## config.mk

```make
export PLATFORM = asap7
export DESIGN_NAME = reset_sequencer_flat
export DESIGN_NICKNAME = d
export VERILOG_FILES = /design/src/rtl/reset_seq_pkg.sv /design/src/rtl/reset_sequencer_if.sv /design/src/rtl/reset_seq_sync.sv /design/src/rtl/reset_sequencer.sv /design/src/flat_wrapper.sv
export SDC_FILE = /design/constraint.sdc
export NUM_CORES = 1
export LEC_CHECK = 0
export BUFFER_PORTS_ARGS = -buffer_cell BUFx2_ASAP7_75t_R
export CORE_MARGIN = 1
export CORE_UTILIZATION = 35
export CORNER = TC
export DETAILED_ROUTE_END_ITERATION = 6
export GPL_ROUTABILITY_DRIVEN = 0
export SYNTH_ARGS = -nofsm -noshare
export SYNTH_HDL_FRONTEND = slang
export SYNTH_SLANG_ARGS = --single-unit
```

## constraint.sdc

```tcl
# times in ps, capacitances in fF
create_clock -name clk_sys_i -period 220 [get_ports clk_sys_i]
set_input_delay 0 -clock clk_sys_i [delete_from_list [all_inputs] [get_ports clk_sys_i]]
set_output_delay 0 -clock clk_sys_i [all_outputs]
set_load 5 [all_outputs]
```

## src/rtl/reset_seq_pkg.sv

```systemverilog
// ----------------------------------------------------------------------------
// reset_seq_pkg
// Shared types and helpers for the board reset sequencer.
//   rst_seq_state_e : sequencer FSM states
//   rst_cause_e     : encoding of what started the most recent sequence
//   CauseW          : width of the cause field on the sequencer interface
//   max3/clog2_min1 : elaboration-time sizing helpers for counters
// ----------------------------------------------------------------------------
package reset_seq_pkg;

    typedef enum logic [1:0] {
        HOLDOFF = 2'd0,
        ASSERT  = 2'd1,
        RELEASE = 2'd2,
        RUN     = 2'd3
    } rst_seq_state_e;

    localparam int unsigned CauseW = 2;

    typedef enum logic [CauseW-1:0] {
        CausePor = 2'd0,
        CausePll = 2'd1,
        CauseExt = 2'd2,
        CauseSw  = 2'd3
    } rst_cause_e;

    // Largest of three cycle counts; the shared counter must reach all of them.
    function automatic int unsigned max3(input int unsigned a,
                                         input int unsigned b,
                                         input int unsigned c);
        int unsigned m;
        m = a;
        if (b > m) m = b;
        if (c > m) m = c;
        return m;
    endfunction

    // Bits needed to hold 0..v-1, never less than one bit.
    function automatic int unsigned clog2_min1(input int unsigned v);
        return (v <= 1) ? 1 : $clog2(v);
    endfunction

endpackage

```

## src/rtl/reset_sequencer_if.sv

```systemverilog
// ----------------------------------------------------------------------------
// reset_sequencer_if
// Groups the reset-request inputs and the staged reset outputs of the
// sequencer so the board top can pass them around as one bundle.
//   pll_locked_i  : async PLL lock indication
//   ext_rst_req_i : async board reset button, active-high level
//   sw_rst_req_i  : synchronous single-cycle reset request (debug/software)
//   rst_domain_no : active-low domain resets, bit 0 releases first
//   seq_done_o    : high while every domain is released
//   rst_cause_o   : cause of the last sequence (see rst_cause_e)
// Modports: master = the sequencer, slave = the board logic around it.
// ----------------------------------------------------------------------------
interface reset_sequencer_if #(
    parameter int unsigned NumDomains = 3
);
    import reset_seq_pkg::*;

    logic                  pll_locked_i;
    logic                  ext_rst_req_i;
    logic                  sw_rst_req_i;
    logic [NumDomains-1:0] rst_domain_no;
    logic                  seq_done_o;
    logic [CauseW-1:0]     rst_cause_o;

    modport master (
        input  pll_locked_i,
        input  ext_rst_req_i,
        input  sw_rst_req_i,
        output rst_domain_no,
        output seq_done_o,
        output rst_cause_o
    );

    modport slave (
        output pll_locked_i,
        output ext_rst_req_i,
        output sw_rst_req_i,
        input  rst_domain_no,
        input  seq_done_o,
        input  rst_cause_o
    );

endinterface

```

## src/rtl/reset_seq_sync.sv

```systemverilog
// ----------------------------------------------------------------------------
// reset_seq_sync
// Plain flop-chain synchroniser for a single asynchronous level.
//   clk_i : destination clock
//   rst_i : synchronous active-high reset, clears the chain to 0
//   d_i   : asynchronous input
//   q_o   : synchronised output, SyncStages clocks behind d_i
// ----------------------------------------------------------------------------
module reset_seq_sync #(
    parameter int unsigned SyncStages = 2
) (
    input  logic clk_i,
    input  logic rst_i,
    input  logic d_i,
    output logic q_o
);

    logic [SyncStages-1:0] sync_q;
    logic [SyncStages-1:0] sync_d;

    // Shift the raw input into the bottom of the chain each clock.
    always_comb begin
        sync_d = {sync_q[SyncStages-2:0], d_i};
    end

    // Chain registers; cleared so a just-reset system reads "unlocked/idle".
    always_ff @(posedge clk_i) begin
        if (rst_i) begin
            sync_q <= '0;
        end else begin
            sync_q <= sync_d;
        end
    end

    assign q_o = sync_q[SyncStages-1];

endmodule

```

## src/rtl/reset_sequencer.sv

```systemverilog
// ----------------------------------------------------------------------------
// reset_sequencer
// Board reset sequencer: waits for a stable PLL lock, holds every domain in
// reset for a programmed window, then releases the domains one at a time
// (interconnect first, core last). PLL loss, the board button or a software
// pulse restart the sequence and the cause is recorded.
//   clk_sys_i : system clock
//   rst_sys_i : synchronous active-high reset of the sequencer itself
//   bus       : reset_sequencer_if.master (requests in, domain resets out)
// ----------------------------------------------------------------------------
module reset_sequencer
    import reset_seq_pkg::*;
#(
    parameter int unsigned NumDomains     = 3,
    parameter int unsigned HoldoffCycles  = 5,
    parameter int unsigned AssertCycles   = 195,
    parameter int unsigned StageGapCycles = 16,
    parameter int unsigned SyncStages     = 2
) (
    input  logic               clk_sys_i,
    input  logic               rst_sys_i,
    reset_sequencer_if.master  bus
);

    localparam int unsigned MaxCycles = max3(HoldoffCycles, AssertCycles, StageGapCycles);
    localparam int unsigned CntW      = clog2_min1(MaxCycles);
    localparam int unsigned StW       = clog2_min1(NumDomains);

    localparam logic [CntW-1:0] HoldLast   = CntW'(HoldoffCycles - 1);
    localparam logic [CntW-1:0] AssertLast = CntW'(AssertCycles - 1);
    localparam logic [CntW-1:0] GapLast    = CntW'(StageGapCycles - 1);
    localparam logic [StW-1:0]  LastStage  = StW'(NumDomains - 1);

    // Reject parameter sets the counters and the release order cannot handle.
    if (NumDomains == 0) begin : g_chk_domains
        $fatal(1, "reset_sequencer: NumDomains must be >= 1");
    end
    if (HoldoffCycles == 0) begin : g_chk_holdoff
        $fatal(1, "reset_sequencer: HoldoffCycles must be >= 1");
    end
    if (AssertCycles == 0) begin : g_chk_assert
        $fatal(1, "reset_sequencer: AssertCycles must be >= 1");
    end
    if (StageGapCycles == 0) begin : g_chk_gap
        $fatal(1, "reset_sequencer: StageGapCycles must be >= 1");
    end
    if (SyncStages < 2) begin : g_chk_sync
        $fatal(1, "reset_sequencer: SyncStages must be >= 2");
    end

    logic lock_sync;
    logic ext_sync;

    reset_seq_sync #(.SyncStages(SyncStages)) u_sync_lock (
        .clk_i (clk_sys_i),
        .rst_i (rst_sys_i),
        .d_i   (bus.pll_locked_i),
        .q_o   (lock_sync)
    );

    reset_seq_sync #(.SyncStages(SyncStages)) u_sync_ext (
        .clk_i (clk_sys_i),
        .rst_i (rst_sys_i),
        .d_i   (bus.ext_rst_req_i),
        .q_o   (ext_sync)
    );

    rst_seq_state_e        state_q, state_d;
    logic [CntW-1:0]       cnt_q, cnt_d;
    logic [StW-1:0]        stage_q, stage_d;
    logic [StW-1:0]        stage_inc;
    logic [NumDomains-1:0] rst_domain_q, rst_domain_d;
    logic                  seq_done_q, seq_done_d;
    rst_cause_e            cause_q, cause_d;
    // Set once any sequence has reached RUN since rst_sys_i; decides whether
    // a lock loss during HOLDOFF counts as a PLL event or is still power-on.
    logic                  seq_seen_q, seq_seen_d;

    assign stage_inc = stage_q + StW'(1);

    // Next-state logic. Re-entry requests are checked first in every state,
    // PLL loss over button over software. Without a request the FSM steps
    // through holdoff -> assert window -> staged release -> run. Released
    // domains form a thermometer code, so each release shifts in another 1.
    always_comb begin
        state_d      = state_q;
        cnt_d        = cnt_q;
        stage_d      = stage_q;
        rst_domain_d = rst_domain_q;
        seq_done_d   = seq_done_q;
        cause_d      = cause_q;
        seq_seen_d   = seq_seen_q;

        if (!lock_sync) begin
            state_d      = HOLDOFF;
            cnt_d        = '0;
            stage_d      = '0;
            rst_domain_d = '0;
            seq_done_d   = 1'b0;
            if (state_q != HOLDOFF || seq_seen_q) begin
                cause_d = CausePll;
            end
        end else if (ext_sync) begin
            state_d      = ASSERT;
            cnt_d        = '0;
            stage_d      = '0;
            rst_domain_d = '0;
            seq_done_d   = 1'b0;
            cause_d      = CauseExt;
        end else if (bus.sw_rst_req_i) begin
            state_d      = ASSERT;
            cnt_d        = '0;
            stage_d      = '0;
            rst_domain_d = '0;
            seq_done_d   = 1'b0;
            cause_d      = CauseSw;
        end else begin
            case (state_q)
                HOLDOFF: begin
                    if (cnt_q == HoldLast) begin
                        state_d = ASSERT;
                        cnt_d   = '0;
                    end else begin
                        cnt_d = cnt_q + CntW'(1);
                    end
                end
                ASSERT: begin
                    if (cnt_q == AssertLast) begin
                        cnt_d        = '0;
                        stage_d      = '0;
                        rst_domain_d = NumDomains'(1);
                        if (NumDomains == 1) begin
                            state_d    = RUN;
                            seq_done_d = 1'b1;
                            seq_seen_d = 1'b1;
                        end else begin
                            state_d = RELEASE;
                        end
                    end else begin
                        cnt_d = cnt_q + CntW'(1);
                    end
                end
                RELEASE: begin
                    if (cnt_q == GapLast) begin
                        cnt_d        = '0;
                        stage_d      = stage_inc;
                        rst_domain_d = NumDomains'({rst_domain_q, 1'b1});
                        if (stage_inc == LastStage) begin
                            state_d    = RUN;
                            seq_done_d = 1'b1;
                            seq_seen_d = 1'b1;
                        end
                    end else begin
                        cnt_d = cnt_q + CntW'(1);
                    end
                end
                RUN: begin
                    seq_done_d = 1'b1;
                end
                default: begin
                    state_d = HOLDOFF;
                    cnt_d   = '0;
                end
            endcase
        end
    end

    // State and output registers; every output comes straight from a flop.
    always_ff @(posedge clk_sys_i) begin
        if (rst_sys_i) begin
            state_q      <= HOLDOFF;
            cnt_q        <= '0;
            stage_q      <= '0;
            rst_domain_q <= '0;
            seq_done_q   <= 1'b0;
            cause_q      <= CausePor;
            seq_seen_q   <= 1'b0;
        end else begin
            state_q      <= state_d;
            cnt_q        <= cnt_d;
            stage_q      <= stage_d;
            rst_domain_q <= rst_domain_d;
            seq_done_q   <= seq_done_d;
            cause_q      <= cause_d;
            seq_seen_q   <= seq_seen_d;
        end
    end

    assign bus.rst_domain_no = rst_domain_q;
    assign bus.seq_done_o    = seq_done_q;
    assign bus.rst_cause_o   = cause_q;

endmodule

```

## src/flat_wrapper.sv

```systemverilog
// flat-port wrapper written by rule: the top's interface ports become plain ports
module reset_sequencer_flat import reset_seq_pkg::*;
#(
    parameter int unsigned NumDomains     = 3,
    parameter int unsigned HoldoffCycles  = 5,
    parameter int unsigned AssertCycles   = 195,
    parameter int unsigned StageGapCycles = 16,
    parameter int unsigned SyncStages     = 2
)
  (clk_sys_i, rst_sys_i, bus_pll_locked_i, bus_ext_rst_req_i, bus_sw_rst_req_i, bus_rst_domain_no, bus_seq_done_o, bus_rst_cause_o);
  reset_sequencer_if #(.NumDomains(NumDomains)) bus_i ();
  input  logic clk_sys_i;
  input  logic rst_sys_i;
  input wire logic [$bits(bus_i.pll_locked_i)-1:0] bus_pll_locked_i;
  input wire logic [$bits(bus_i.ext_rst_req_i)-1:0] bus_ext_rst_req_i;
  input wire logic [$bits(bus_i.sw_rst_req_i)-1:0] bus_sw_rst_req_i;
  output wire logic [$bits(bus_i.rst_domain_no)-1:0] bus_rst_domain_no;
  output wire logic [$bits(bus_i.seq_done_o)-1:0] bus_seq_done_o;
  output wire logic [$bits(bus_i.rst_cause_o)-1:0] bus_rst_cause_o;
  assign bus_i.pll_locked_i = bus_pll_locked_i;
  assign bus_i.ext_rst_req_i = bus_ext_rst_req_i;
  assign bus_i.sw_rst_req_i = bus_sw_rst_req_i;
  assign bus_rst_domain_no = bus_i.rst_domain_no;
  assign bus_seq_done_o = bus_i.seq_done_o;
  assign bus_rst_cause_o = bus_i.rst_cause_o;
  reset_sequencer #(.NumDomains(NumDomains), .HoldoffCycles(HoldoffCycles), .AssertCycles(AssertCycles), .StageGapCycles(StageGapCycles), .SyncStages(SyncStages)) u_core (.clk_sys_i(clk_sys_i), .rst_sys_i(rst_sys_i), .bus(bus_i));
endmodule
```

**Word-level counts from Yosys, hierarchy flattened**

Index checks and enable logic that the tools add are counted.

- Register bits: 23
- Output and inout bits: 6
- Word-level logic and storage cells: 71

- $add $sub $neg: 2
- Eq/ne operators: 16
- Mux-type cells: 24
- Bitwise operators: 3
- Reductions and logical operators: 16

Operator list:

| kind | count |
|---|---|
| 8-bit 2-to-1 mux | 3 |
| 8-bit one-hot mux with 3 select lines | 1 |
| 2-bit 2-to-1 mux | 10 |
| 4-bit by 3-bit != test with 1-bit output (second input constant) | 4 |
| 5-bit AND reduction | 2 |
| 8-bit by 1-bit adder with 8-bit output (second input constant) | 1 |
| 8-bit by 3-bit equality test with 1-bit output (second input constant) | 1 |
| 8-bit by 4-bit equality test with 1-bit output (second input constant) | 1 |
| 8-bit equality test (second input constant) | 1 |
| 2-bit by 1-bit != test with 1-bit output (second input constant) | 4 |
| 2-bit nonzero test | 4 |
| 2-bit equality test (second input constant) | 3 |
| 3-bit 2-to-1 mux | 2 |
| 2-bit one-hot mux with 3 select lines | 1 |
| 3-bit one-hot mux with 2 select lines | 1 |
| 3-bit AND reduction | 2 |
| 6-bit AND reduction | 1 |
| 5-bit nonzero test | 1 |
| 1-bit 2-to-1 mux | 4 |
| 2-bit one-hot mux with 2 select lines | 1 |
| 4-bit OR reduction | 1 |
| 3-bit != test (second input constant) | 1 |
| 1-bit inverter | 3 |
| 3-bit nonzero test | 1 |
| 7 further kinds | 7 |

**Logic depth before layout (Yosys ltp)**

Gate-level depths: netlist (run 1).

- Depth in word-level cells: 7
- Mapped depth: 5
- Depth with buffers taken out: 4

**Modules after synthesis**

From an unflattened synthesis (run 1), not the netlist that was laid out.

- Cells, all modules: 124
- Area, all modules: 16.694 µm²

Modules (own cells, without submodules):

| module | times used | cells each | area each (µm²) |
|---|---|---|---|
| reset_sequencer | 1 | 112 | 14.857 |
| reset_seq_sync | 2 | 6 | 0.919 |

**Least setup slack after synthesis (run 1)**

OpenSTA, ideal clock, no wires.

- Path type: register to register
- Start point: reg u_core.cnt_q[3]
- End point: reg u_core.cnt_q[7]
- Arrival: 237.8 ps
- Required time: 199.8 ps
- Slack: -38.0 ps
- Stages on the path, launching flop included: 6
- Clock period less this slack: 258.0 ps
- Cells stage by stage: DFFHQNx1 BUFx6f OR4x1 OR5x1 XOR2x2 AND3x2

- Word-level cells in the longest chain between the ends: 3

Ends and longest elaborated chain:

| what | line | RTL |
|---|---|---|
| start, declared | reset_sequencer.sv:69 | `logic [CntW-1:0] cnt_q, cnt_d;` |
| start signal, assigned | reset_sequencer.sv:180 | `cnt_q <= cnt_d;` |
| 8-bit by 1-bit adder with 8-bit output, or another cell as far along | reset_sequencer.sv:124, reset_sequencer.sv:140, reset_sequencer.sv:154 |  |
| 8-bit 2-to-1 mux, on equally long branches | reset_sequencer.sv:144, reset_sequencer.sv:120, reset_sequencer.sv:128 |  |
| 8-bit one-hot mux with 3 select lines (*) | reset_sequencer.sv:118 | `case (state_q)` |

Every way passes the cells marked *; elsewhere a longest branch is shown, timed or not.
A chain may end at the register's enable or synchronous reset.

**Worst setup path in the final report (run 1)**

- Start point: reg u_core.cnt_q[0]
- End point: reg u_core.cnt_q[7]

The elaborated chain is that of the path after synthesis.

==> metrics.md, run 1 <==
| Metric | Value |
|---|---|
| DRT antenna net count | `0` |
| Commonest non-fill, non-tap cell in the layout | `BUFx3` |
| GRT Overall Usage | `5.73%` |
| NetSw | `0.0000482 W` |
| Clock power frac | `33.9%` |
| Sequential power share | `58.7%` |
| DRT Pass-1 Iters | `2` |
| Final clock period utilization by the worst path | `104%` |
| CTS tree | `built` |
| TritonCTS Buffers | `3` |
| Skew final | `5.31 ps` |
| Critical path class | `reg -> reg` |
| Post-synthesis cell area | `17.5 um^2` |
| Slowest stage cell, crit path | `DFFHQNx1` |
| Core Box Area | `47.4 um^2` |
| Starting Density | `36.9%` |
| Total grt overflow | `0` |
| Critical Path Source Type | `flip-flop` |
| Max stage delay on crit path | `64 ps` |
| Seq cells post-synth | `23` |
| Synth Flop Type | `DFFHQNx1` |
| Worst path cell trace | `OR4x1, OR5x1, XOR2x2, AND3x2` |
| DRC violations left | `0` |
| Largest net degree at the start of global routing | `14` |
| Final WS setup | `-9.60 ps` |
| Area growth, synth to finish | `34.2%` |
| CTS Sinks | `23` |
| Root Buffer | `BUFx2` |
| Max-cap violation count | `0` |
| IO Pins | `11` |
| Pint | `0.000166 W` |
| Die ar. | `82.2 um^2` |
| Min-Delay Path Class | `in -> reg` |
| Post-detailed-route wirelength per cell | `1.55 um` |
| Max Fclk | `4360 MHz` |
| Layout cell share with drive strength beyond 1 | `53.2%` |
| Syn Nets | `131` |
| Worst slew margin | `74.8%` |
| Ys Warns | `1` |
| Fillers | `239` |
| Register area share after synthesis | `38.4%` |
| DPL Wire Length | `249 um` |
| Chip width | `9.07 um` |
| Buf/Inv on CP | `0` |
| Kind of cell adding the most delay to the critical path | `simple AND/OR/NAND/NOR gates` |
| Crit end category | `flip-flop` |
| Final core occ | `49.5%` |
| Buffers on Ports | `10` |
| Distinct cell type count after synthesis | `32` |
| Post-Syn Instances | `126` |
| Commonest non-fill, non-tap cells in the layout | `BUFx3 (25), BUFx2 (23), DFFHQNx1 (23)` |
| Routed wire length | `345 um` |
| Crit path max fanout | `3` |
| Pwr/cell area | `9130 nW/um^2` |
| Net switching fraction of the power | `22.5%` |
| Clock latency on the worst-skew pair | `50 ps` |
| FF/Latch Area | `6.71 um^2` |
| First-pass GRT wire length | `583 um` |
| LEAKAGE | `24.6 nW` |
| Hold Fails Final Rpt | `0` |
| Nets | `179` |
| Row Count | `25` |
| Period minus WS final | `230 ps` |
| Vias per inst | `5.93` |
| Antenna cells | `0` |
| H-tree depth | `1` |
| Clock Tree Buf Depth | `2` |
| CP required | `262 ps` |
| Failing checks | `setup timing` |
| DIE HEIGHT | `9.07 um` |
| Syn avg cell area | `0.139 um^2` |
| Combinational power share | `7.4%` |
| Max Slew Vio Count | `0` |
| Worst VDD drop | `1920 uV` |
| Reg clk slew, reported paths | `43 ps` |
| Area of the multi-input gates | `9.72 um^2` |
| Pre-CTS WS | `-14.7 ps` |
| Vias in the first global route | `1346` |
| Slew of the pin with the lowest slew margin | `80.8 ps` |
| Critical Path AT | `271 ps` |
| Vias after detailed routing | `1322` |
| Final-report setup violation count | `9` |
| Hold Slack | `4.93 ps` |
| RSZ-0062 raised after global routing | `yes` |
| Starting DRT DRC Count | `21` |
| Synth async-reset ratio | `0%` |
| Outcome | `finished with violations` |
==> power groups by stage <==
stage	Combinational (W)	Clock (W)	Sequential (W)
6_report	0.0000158	0.0000727	0.000126
5_1_grt	0.0000164	0.0000763	0.000126
3_3_place_gp	0.0000120	0	0.000131
4_1_cts	0.0000157	0.0000728	0.000126
2_1_floorplan	0.00000897	0	0.000131
3_5_place_dp	0.0000121	0	0.000131
==> sequential cells by signal (all words and copies together) (netlist names) <==
register and count:
u_core.cnt_q 8, u_core.stage_q 2, u_core.seq_seen_q 1, u_core.bus.rst_domain_no 3
u_core.bus.rst_cause_o 2, u_core.bus.seq_done_o 1, u_core.u_sync_lock.sync_q 2, u_core.u_sync_ext.sync_q 2
u_core.state_q 2
==> worst reg2reg max path, stage delays in order (launching register included) <==
cell      delay (ps)
DFFHQNx1          64
OR4x1             48
OR5x1             47
XOR2x2            36
AND3x2            27
==> per-stage QoR <==
step | std cells | cell area (um^2) | power, W | setup TNS (ps)
detailed placement | 203 | 20.9 | 0.000144 | -74.5
CTS | 221 | 23.3 | 0.000214 | -27.0
floorplan | 126 | 17.5 | 0.000140 | -93.1
global route | 223 | 23.5 | 0.000219 | -89.8
finish | 223 | 23.5 | 0.000214 | -28.8
global placement | 203 | 20.9 | 0.000144 | -62.1
==> synth_stat cells (all sizes together) (3+ instances only) <==
library cell   n  area share, %
AND2           9            4.5
AND3           5            2.6
AND4           8            4.9
AND5           4            4.7
AOI211         4            4.0
BUF            8            6.0
DFFHQN        23             38
INV           17            4.3
NAND2          6            3.0
NOR2           7            3.5
OA21           8            4.7
OAI21          3            2.0
OR3            3            1.5
OR4            3            1.8
OR5            4            2.7
==> what timing repair did <==
action / CTS / global route
hold buffers: 10 / 0
resized for setup: 12 / 1
pin swaps: 15 / 11
setup buffers: 3 / 2
hold endpoints to repair: 7 / 0
endpoints found under the setup margin: 13 / 13
cloned: 1 / 0
==> area by class of cell <==
| cell class | instances | area share [%] |
|---|---|---|
| Timing Repair Buffer | 50 | 18.5 |
| Sequential cell | 23 | 28.6 |
| Tap cell | 50 | 6.22 |
| Clock buffer | 4 | 1.80 |
| Inverter | 17 | 3.42 |
| Multi-Input combinational cell | 79 | 41.5 |
==> cell families after synthesis <==
logic type / share of synthesized area (%)
xor gates and xnor gates: 2.75
DFF: 38.4
buffers and inverters: 10.3
AOI/OAI and AO/OA: 18.0
and+or+nand+nor: 30.5
==> layer usage <==
metal | up-vias | routed length, um | GRT usage (%)
M1 | 544 | - | -
M2 | 723 | 138 | 11.6
M3 | 48 | 178 | 12.5
M4 | 7 | 22 | 1.91
M5 | 0 | 5 | 1.62
M6 | 0 | 0 | 0
M7 | - | 0 | 0
==> path summary, 6_finish.rpt <==
kind,startpoint,end,slack (ps),depth (start not counted)
worst min-delay path,bus_sw_rst_req_i,u_core.bus.rst_cause_o[0]$_SDFFE_PP0P_,5,4
worst min register to register,u_core.u_sync_lock.sync_q[0]$_SDFF_PP0_,u_core.u_sync_lock.sync_q[1]$_SDFF_PP0_,48,1
worst max-delay path,u_core.cnt_q[0]$_SDFFE_PP0P_,u_core.cnt_q[7]$_SDFFE_PP0P_,-10,4
worst max register to register,u_core.cnt_q[0]$_SDFFE_PP0P_,u_core.cnt_q[7]$_SDFFE_PP0P_,-10,4
Power figures use the tool's default switching activity.
==> run 2: changes to the inputs <==
--- a/config.mk
+++ b/config.mk
@@ -13,4 +13,7 @@
 export GPL_ROUTABILITY_DRIVEN = 0
 export SYNTH_ARGS = -nofsm -noshare
 export SYNTH_HDL_FRONTEND = slang
+export SYNTH_HIERARCHICAL = 1
+export SYNTH_MINIMUM_KEEP_SIZE = 0
 export SYNTH_SLANG_ARGS = --single-unit
+export TNS_END_PERCENT = 30
==> metrics.md, run 2 <==
| Metric | Value |
|---|---|
| Die ar. | `79.3 um^2` |
| Worst slew margin | `74.6%` |
| Layout cell share with drive strength beyond 1 | `48.5%` |
| GRT Overall Usage | `4.93%` |
| Max Slew Vio Count | `0` |
| Starting Density | `36.1%` |
| Sequential power share | `63.3%` |
| Register area share after synthesis | `40.2%` |
| Max reg flops | `8` |
| Antenna cells | `0` |
| Slowest stage cell, crit path | `DFFHQNx1` |
| Post-synthesis cell area | `16.7 um^2` |
| H-tree depth | `1` |
| Hold Fails Final Rpt | `0` |
| Buf/Inv on CP | `0` |
| Chip width | `8.91 um` |
| Nets | `173` |
| Largest Register | `u_core/cnt_q` |
| CTS Sinks | `23` |
| Core Box Area | `46.3 um^2` |
| Worst path cell trace | `OR4x1, OR5x1, XOR2x2, AND3x2` |
| Syn Nets | `129` |
| Distinct cell type count after synthesis | `30` |
| DRC violations left | `0` |
| IO Pins | `11` |
| Outcome | `finished with violations` |
| Post-detailed-route wirelength per cell | `1.46 um` |
| Most common library cells after synthesis | `DFFHQNx1 (23), INVx1 (17), AND4x1 (10)` |
| Synth Flop Type | `DFFHQNx1` |
| Non-filler instance count after layout | `217` |
| Total negative slack | `-126 ps` |
| Critical path class | `reg -> reg` |
| Skew final | `4.67 ps` |
| Post-synth top area share | `40.2%` |
| Inst Count DP | `197` |
| Pint | `0.000152 W` |
| DRT antenna net count | `0` |
| Total Power | `0.000199 W` |
| Final-report setup violation count | `12` |
| Commonest non-fill, non-tap cell in the layout | `BUFx2` |
| Final WS setup | `-32.4 ps` |
| Buffers on Ports | `10` |
| Pwr/cell area | `9010 nW/um^2` |
| Root Buffer | `BUFx2` |
| Vias after detailed routing | `1278` |
| Slew of the pin with the lowest slew margin | `81.3 ps` |
| Clock power frac | `28.3%` |
| NetSw | `0.0000468 W` |
| First-pass GRT wire length | `495 um` |
| Largest cells by area after synthesis | `DFFHQNx1 (40%), AND4x1 (6.1%), OA21x2 (5.5%)` |
| Syn avg cell area | `0.135 um^2` |
| Vias in the first global route | `1132` |
| Clock latency on the worst-skew pair | `49 ps` |
| Clock Tree Buf Depth | `2` |
| TritonCTS Buffers | `3` |
| Area growth, synth to finish | `32.0%` |
| DIE HEIGHT | `8.91 um` |
| Kind of cell adding the most delay to the critical path | `simple AND/OR/NAND/NOR gates` |
| Routed wire length | `317 um` |
| Critical Path AT | `290 ps` |
| Synth async-reset ratio | `0%` |
| Synth area leader | `DFFHQNx1` |
| Total grt overflow | `0` |
| Max Fclk | `3960 MHz` |
| Final clock period utilization by the worst path | `115%` |
| Ys Warns | `35` |
| Most frequent cell after synthesis | `DFFHQNx1` |
| Final core occ | `47.6%` |
| DRT Pass-1 Iters | `3` |
| Failing checks | `setup timing` |
| Crit end category | `flip-flop` |
| Min-Delay Path Class | `in -> reg` |
| Worst VDD drop | `2150 uV` |
| Starting DRT DRC Count | `21` |
| CTS tree | `built` |
| Fillers | `239` |
| CP required | `257 ps` |
| Max stage delay on crit path | `71 ps` |
| Critical Path Source Type | `flip-flop` |
| Seq cells post-synth | `23` |
| Combinational power share | `8.4%` |
| DPL Wire Length | `218 um` |
| Commonest non-fill, non-tap cells in the layout | `BUFx2 (25), DFFHQNx1 (23), BUFx3 (23)` |
| RSZ-0062 raised after global routing | `yes` |
| Row Count | `25` |
| Reg clk slew, reported paths | `40 ps` |
| Net switching fraction of the power | `23.6%` |
| LEAKAGE | `22.0 nW` |
| Post-Syn Instances | `124` |
| Period minus WS final | `252 ps` |
| Max-cap violation count | `0` |
| Vias per inst | `5.89` |
| Largest net degree at the start of global routing | `13` |
| Crit path max fanout | `5` |
[run 2: final cells by class]
cell class / instances / area (um^2) / area share [%]
multi-input cells: 77 / 9.17 / 41.6
flip-flops and latches: 23 / 6.71 / 30.4
repair buffers: 44 / 3.54 / 16.1
well taps: 50 / 1.46 / 6.62
inverters: 19 / 0.860 / 3.90
clock buffers: 4 / 0.292 / 1.32
[run 2: timing repair]
item / CTS / global route
setup endpoints to repair: 13 / 16
pin swaps: 7 / 5
setup buffers: 2 / 2
hold buffers: 11 / 0
gates cloned: 0 / 1
hold endpoints to repair: 7 / 0
gates resized for setup: 1 / 3
[run 2: worst paths after layout]
check / to / slack, ps / start / depth (start not counted)
setup / recovery: u_core/cnt_q[7]$_SDFFE_PP0P_ / -32 / u_core/cnt_q[0]$_SDFFE_PP0P_ / 4
hold / removal: u_core/u_sync_ext/sync_q[0]$_SDFF_PP0_ / 15 / bus_ext_rst_req_i / 5
hold reg to reg: u_core/u_sync_lock/sync_q[1]$_SDFF_PP0_ / 48 / u_core/u_sync_lock/sync_q[0]$_SDFF_PP0_ / 1
setup reg to reg: u_core/cnt_q[7]$_SDFFE_PP0P_ / -32 / u_core/cnt_q[0]$_SDFFE_PP0P_ / 4
[run 2: power by group through the flow]
stage | Clock [W] | Combinational (W) | Sequential (W)
2_1_floorplan | 0 | 0.00000916 | 0.000131
3_3_place_gp | 0 | 0.0000129 | 0.000131
3_5_place_dp | 0 | 0.0000130 | 0.000131
4_1_cts | 0.0000571 | 0.0000162 | 0.000126
5_1_grt | 0.0000594 | 0.0000173 | 0.000126
6_report | 0.0000562 | 0.0000166 | 0.000126
[run 2: kinds of logic (layout without fill, tap and decap cells)]
| group | after synthesis | after routing | share of synthesized area [%] |
|---|---|---|---|
| AOI/OAI and AO/OA | 28 | 28 | 21.0 |
| DFF | 23 | 23 | 40.2 |
| buffers and inverters | 25 | 67 | 8.82 |
| xor gates and xnor gates | 2 | 2 | 1.92 |
| and+or+nand+nor | 46 | 47 | 28.1 |
[run 2: routing by layer]
layer	vias up	routed length (um)	track usage, %
M1	525	-	-
M2	679	132	10.2
M3	63	159	10.7
M4	11	20	1.89
M5	0	4	0.934
M6	0	0	0
M7	-	0	0
[run 2: worst reg2reg max path: stages, from the launching register on]
cell and delay [ps]:
DFFHQNx1 71, OR4x1 54, OR5x1 51, XOR2x2 36
AND3x2 27
[run 2: metrics by stage]
stage	area, um^2	hold slack (ps)	setup slack (ps)
floorplan	16.8	-4.50	-30.0
global placement	19.9	23.7	-28.7
detailed placement	19.9	24.0	-32.4
CTS	21.4	14.3	-30.2
global route	22.0	13.4	-34.8
finish	22.0	15.4	-32.4
==> run 3: changes to the inputs <==
--- a/config.mk
+++ b/config.mk
@@ -11,6 +11,7 @@
 export CORNER = TC
 export DETAILED_ROUTE_END_ITERATION = 6
 export GPL_ROUTABILITY_DRIVEN = 0
+export SETUP_SLACK_MARGIN = 40.0
 export SYNTH_ARGS = -nofsm -noshare
 export SYNTH_HDL_FRONTEND = slang
 export SYNTH_HIERARCHICAL = 1
==> metrics.md, run 3 (synthesis results as in run 2) <==
| Metric | Value |
|---|---|
| Outcome | `finished with violations` |
| Failing checks | `setup timing` |
| Crit path max fanout | `3` |
| TritonCTS Buffers | `3` |
| Critical path class | `reg -> reg` |
| First-pass GRT wire length | `515 um` |
| Antenna cells | `0` |
| Hold Fails Final Rpt | `0` |
| Die ar. | `79.3 um^2` |
| Pwr/cell area | `8330 nW/um^2` |
| Area growth, synth to finish | `41.5%` |
| CTS tree | `built` |
| Min-Delay Path Class | `in -> reg` |
| Final-report setup violation count | `11` |
| Routed wire length | `317 um` |
| LEAKAGE | `26.2 nW` |
| Row Count | `25` |
| Worst VDD drop | `2250 uV` |
| Vias per inst | `5.62` |
| Clock Tree Buf Depth | `2` |
| Post-detailed-route wirelength per cell | `1.39 um` |
| Starting Density | `36.1%` |
| Reg clk slew, reported paths | `40 ps` |
| Max Fclk | `4310 MHz` |
| Nets | `184` |
| Core Box Area | `46.3 um^2` |
| Largest Register | `u_core/cnt_q` |
| R2R Setup Slk | `-12 ps` |
| Slew of the pin with the lowest slew margin | `49.4 ps` |
| Buffers on Ports | `10` |
| CTS Sinks | `23` |
| M3 WL post-DR | `153 um` |
| DIE HEIGHT | `8.91 um` |
| Hold Slack | `2.44 ps` |
| Largest net degree at the start of global routing | `13` |
| Starting DRT DRC Count | `8` |
| Period minus WS final | `232 ps` |
| Chip width | `8.91 um` |
| H-tree depth | `1` |
| Combinational power share | `8.4%` |
| RSZ-0062 raised after global routing | `yes` |
| Critical Path AT | `268 ps` |
| Max Slew Vio Count | `0` |
| Max-cap violation count | `0` |
| DRT Pass-1 Iters | `3` |
| Final WS setup | `-12.0 ps` |
| Layout cell share with drive strength beyond 1 | `53.4%` |
| Clock latency on the worst-skew pair | `49 ps` |
| Vias after detailed routing | `1281` |
| Max reg flops | `8` |
| Skew final | `5.71 ps` |
| Critical Path Source Type | `flip-flop` |
| Final clock period utilization by the worst path | `105%` |
| DRT antenna net count | `0` |
| Pint | `0.000152 W` |
| IO Pins | `11` |
| Net switching fraction of the power | `22.9%` |
| Commonest non-fill, non-tap cell in the layout | `BUFx3` |
| Clock power frac | `27.8%` |
| Sequential power share | `63.9%` |
| R2R cell count | `4` |
| Total negative slack | `-59.9 ps` |
| Design Area, Final | `23.6 um^2` |
| DPL Wire Length | `224 um` |
| Post-DP Area | `21.0 um^2` |
| DRC violations left | `0` |
| GRT Overall Usage | `5.01%` |
| NetSw | `0.0000450 W` |
| Worst slew margin | `84.6%` |
| Crit end category | `flip-flop` |
| DRT M2 WL | `140 um` |
| M4 wire length | `17 um` |
| Root Buffer | `BUFx2` |
| Vias in the first global route | `1255` |
| CP required | `256 ps` |
| Hold Path Depth | `4` |
| Total grt overflow | `0` |
| Commonest non-fill, non-tap cells in the layout | `BUFx3 (31), BUFx2 (23), DFFHQNx1 (23)` |
==> run 3: cell types whose count changed in the layout (fill, tap and decap cells not counted), sizes merged <==
| cell | before | now |
|---|---|---|
| BUF | 48 | 59 |
==> run 3: cell type report <==
| type | count | area [um^2] |
|---|---|---|
| multi-input cells | 77 | 9.46 |
| repair buffers | 55 | 4.83 |
| clock buffers | 4 | 0.292 |
| fillers | 239 | 22.7 |
| flip-flops and latches | 23 | 6.71 |
| well taps | 50 | 1.46 |
| inverters | 19 | 0.875 |
==> run 3: power by group through the flow <==
stage	clock network (W)	registers, W	logic [W]
6_report	0.0000546	0.000126	0.0000164
5_1_grt	0.0000592	0.000126	0.0000172
4_1_cts	0.0000565	0.000126	0.0000160
3_5_place_dp	0	0.000131	0.0000130
3_3_place_gp	0	0.000131	0.0000129
2_1_floorplan	0	0.000131	0.00000916
==> run 3: worst max-delay path, cell delays in order, from the launching register on <==
cell and delay, ps:
DFFHQNx1 67, OR4x1 42, OR5x1 46, XOR2x2 37, AND3x2 27
==> run 3: final timing paths <==
check,start,end
max,u_core/cnt_q[0]$_SDFFE_PP0P_,u_core/cnt_q[7]$_SDFFE_PP0P_
min,rst_sys_i,u_core/u_sync_lock/sync_q[1]$_SDFF_PP0_
max reg2reg,u_core/cnt_q[0]$_SDFFE_PP0P_,u_core/cnt_q[7]$_SDFFE_PP0P_
min reg2reg,u_core/u_sync_lock/sync_q[0]$_SDFF_PP0_,u_core/u_sync_lock/sync_q[1]$_SDFF_PP0_
==> run 3: stage by stage <==
step	instances	total power [W]	worst slack, ps	util, %
finish	228	0.000197	-12.0	51.0
global route	228	0.000202	-15.9	51.0
CTS	222	0.000198	-16.1	49.2
detailed placement	206	0.000144	-17.8	45.3
global placement	206	0.000144	-14.7	45.3
floorplan	124	0.000140	-30.0	-
==> run 3: what timing repair did <==
action,4_1_cts,5_1_grt
setup endpoints to repair,19,19
pin swaps,17,10
gates resized for setup,8,4
cloned,0,1
hold endpoints to repair,7,0
setup buffers,3,5
hold buffers,9,0
==> run 3: routing by layer <==
layer | global-route usage, % | share of wire (%)
M7 | 0 | 0
M6 | 0 | 0
M5 | 0.769 | 1.6
M4 | 1.89 | 5.4
M3 | 10.3 | 48
M2 | 11.2 | 44
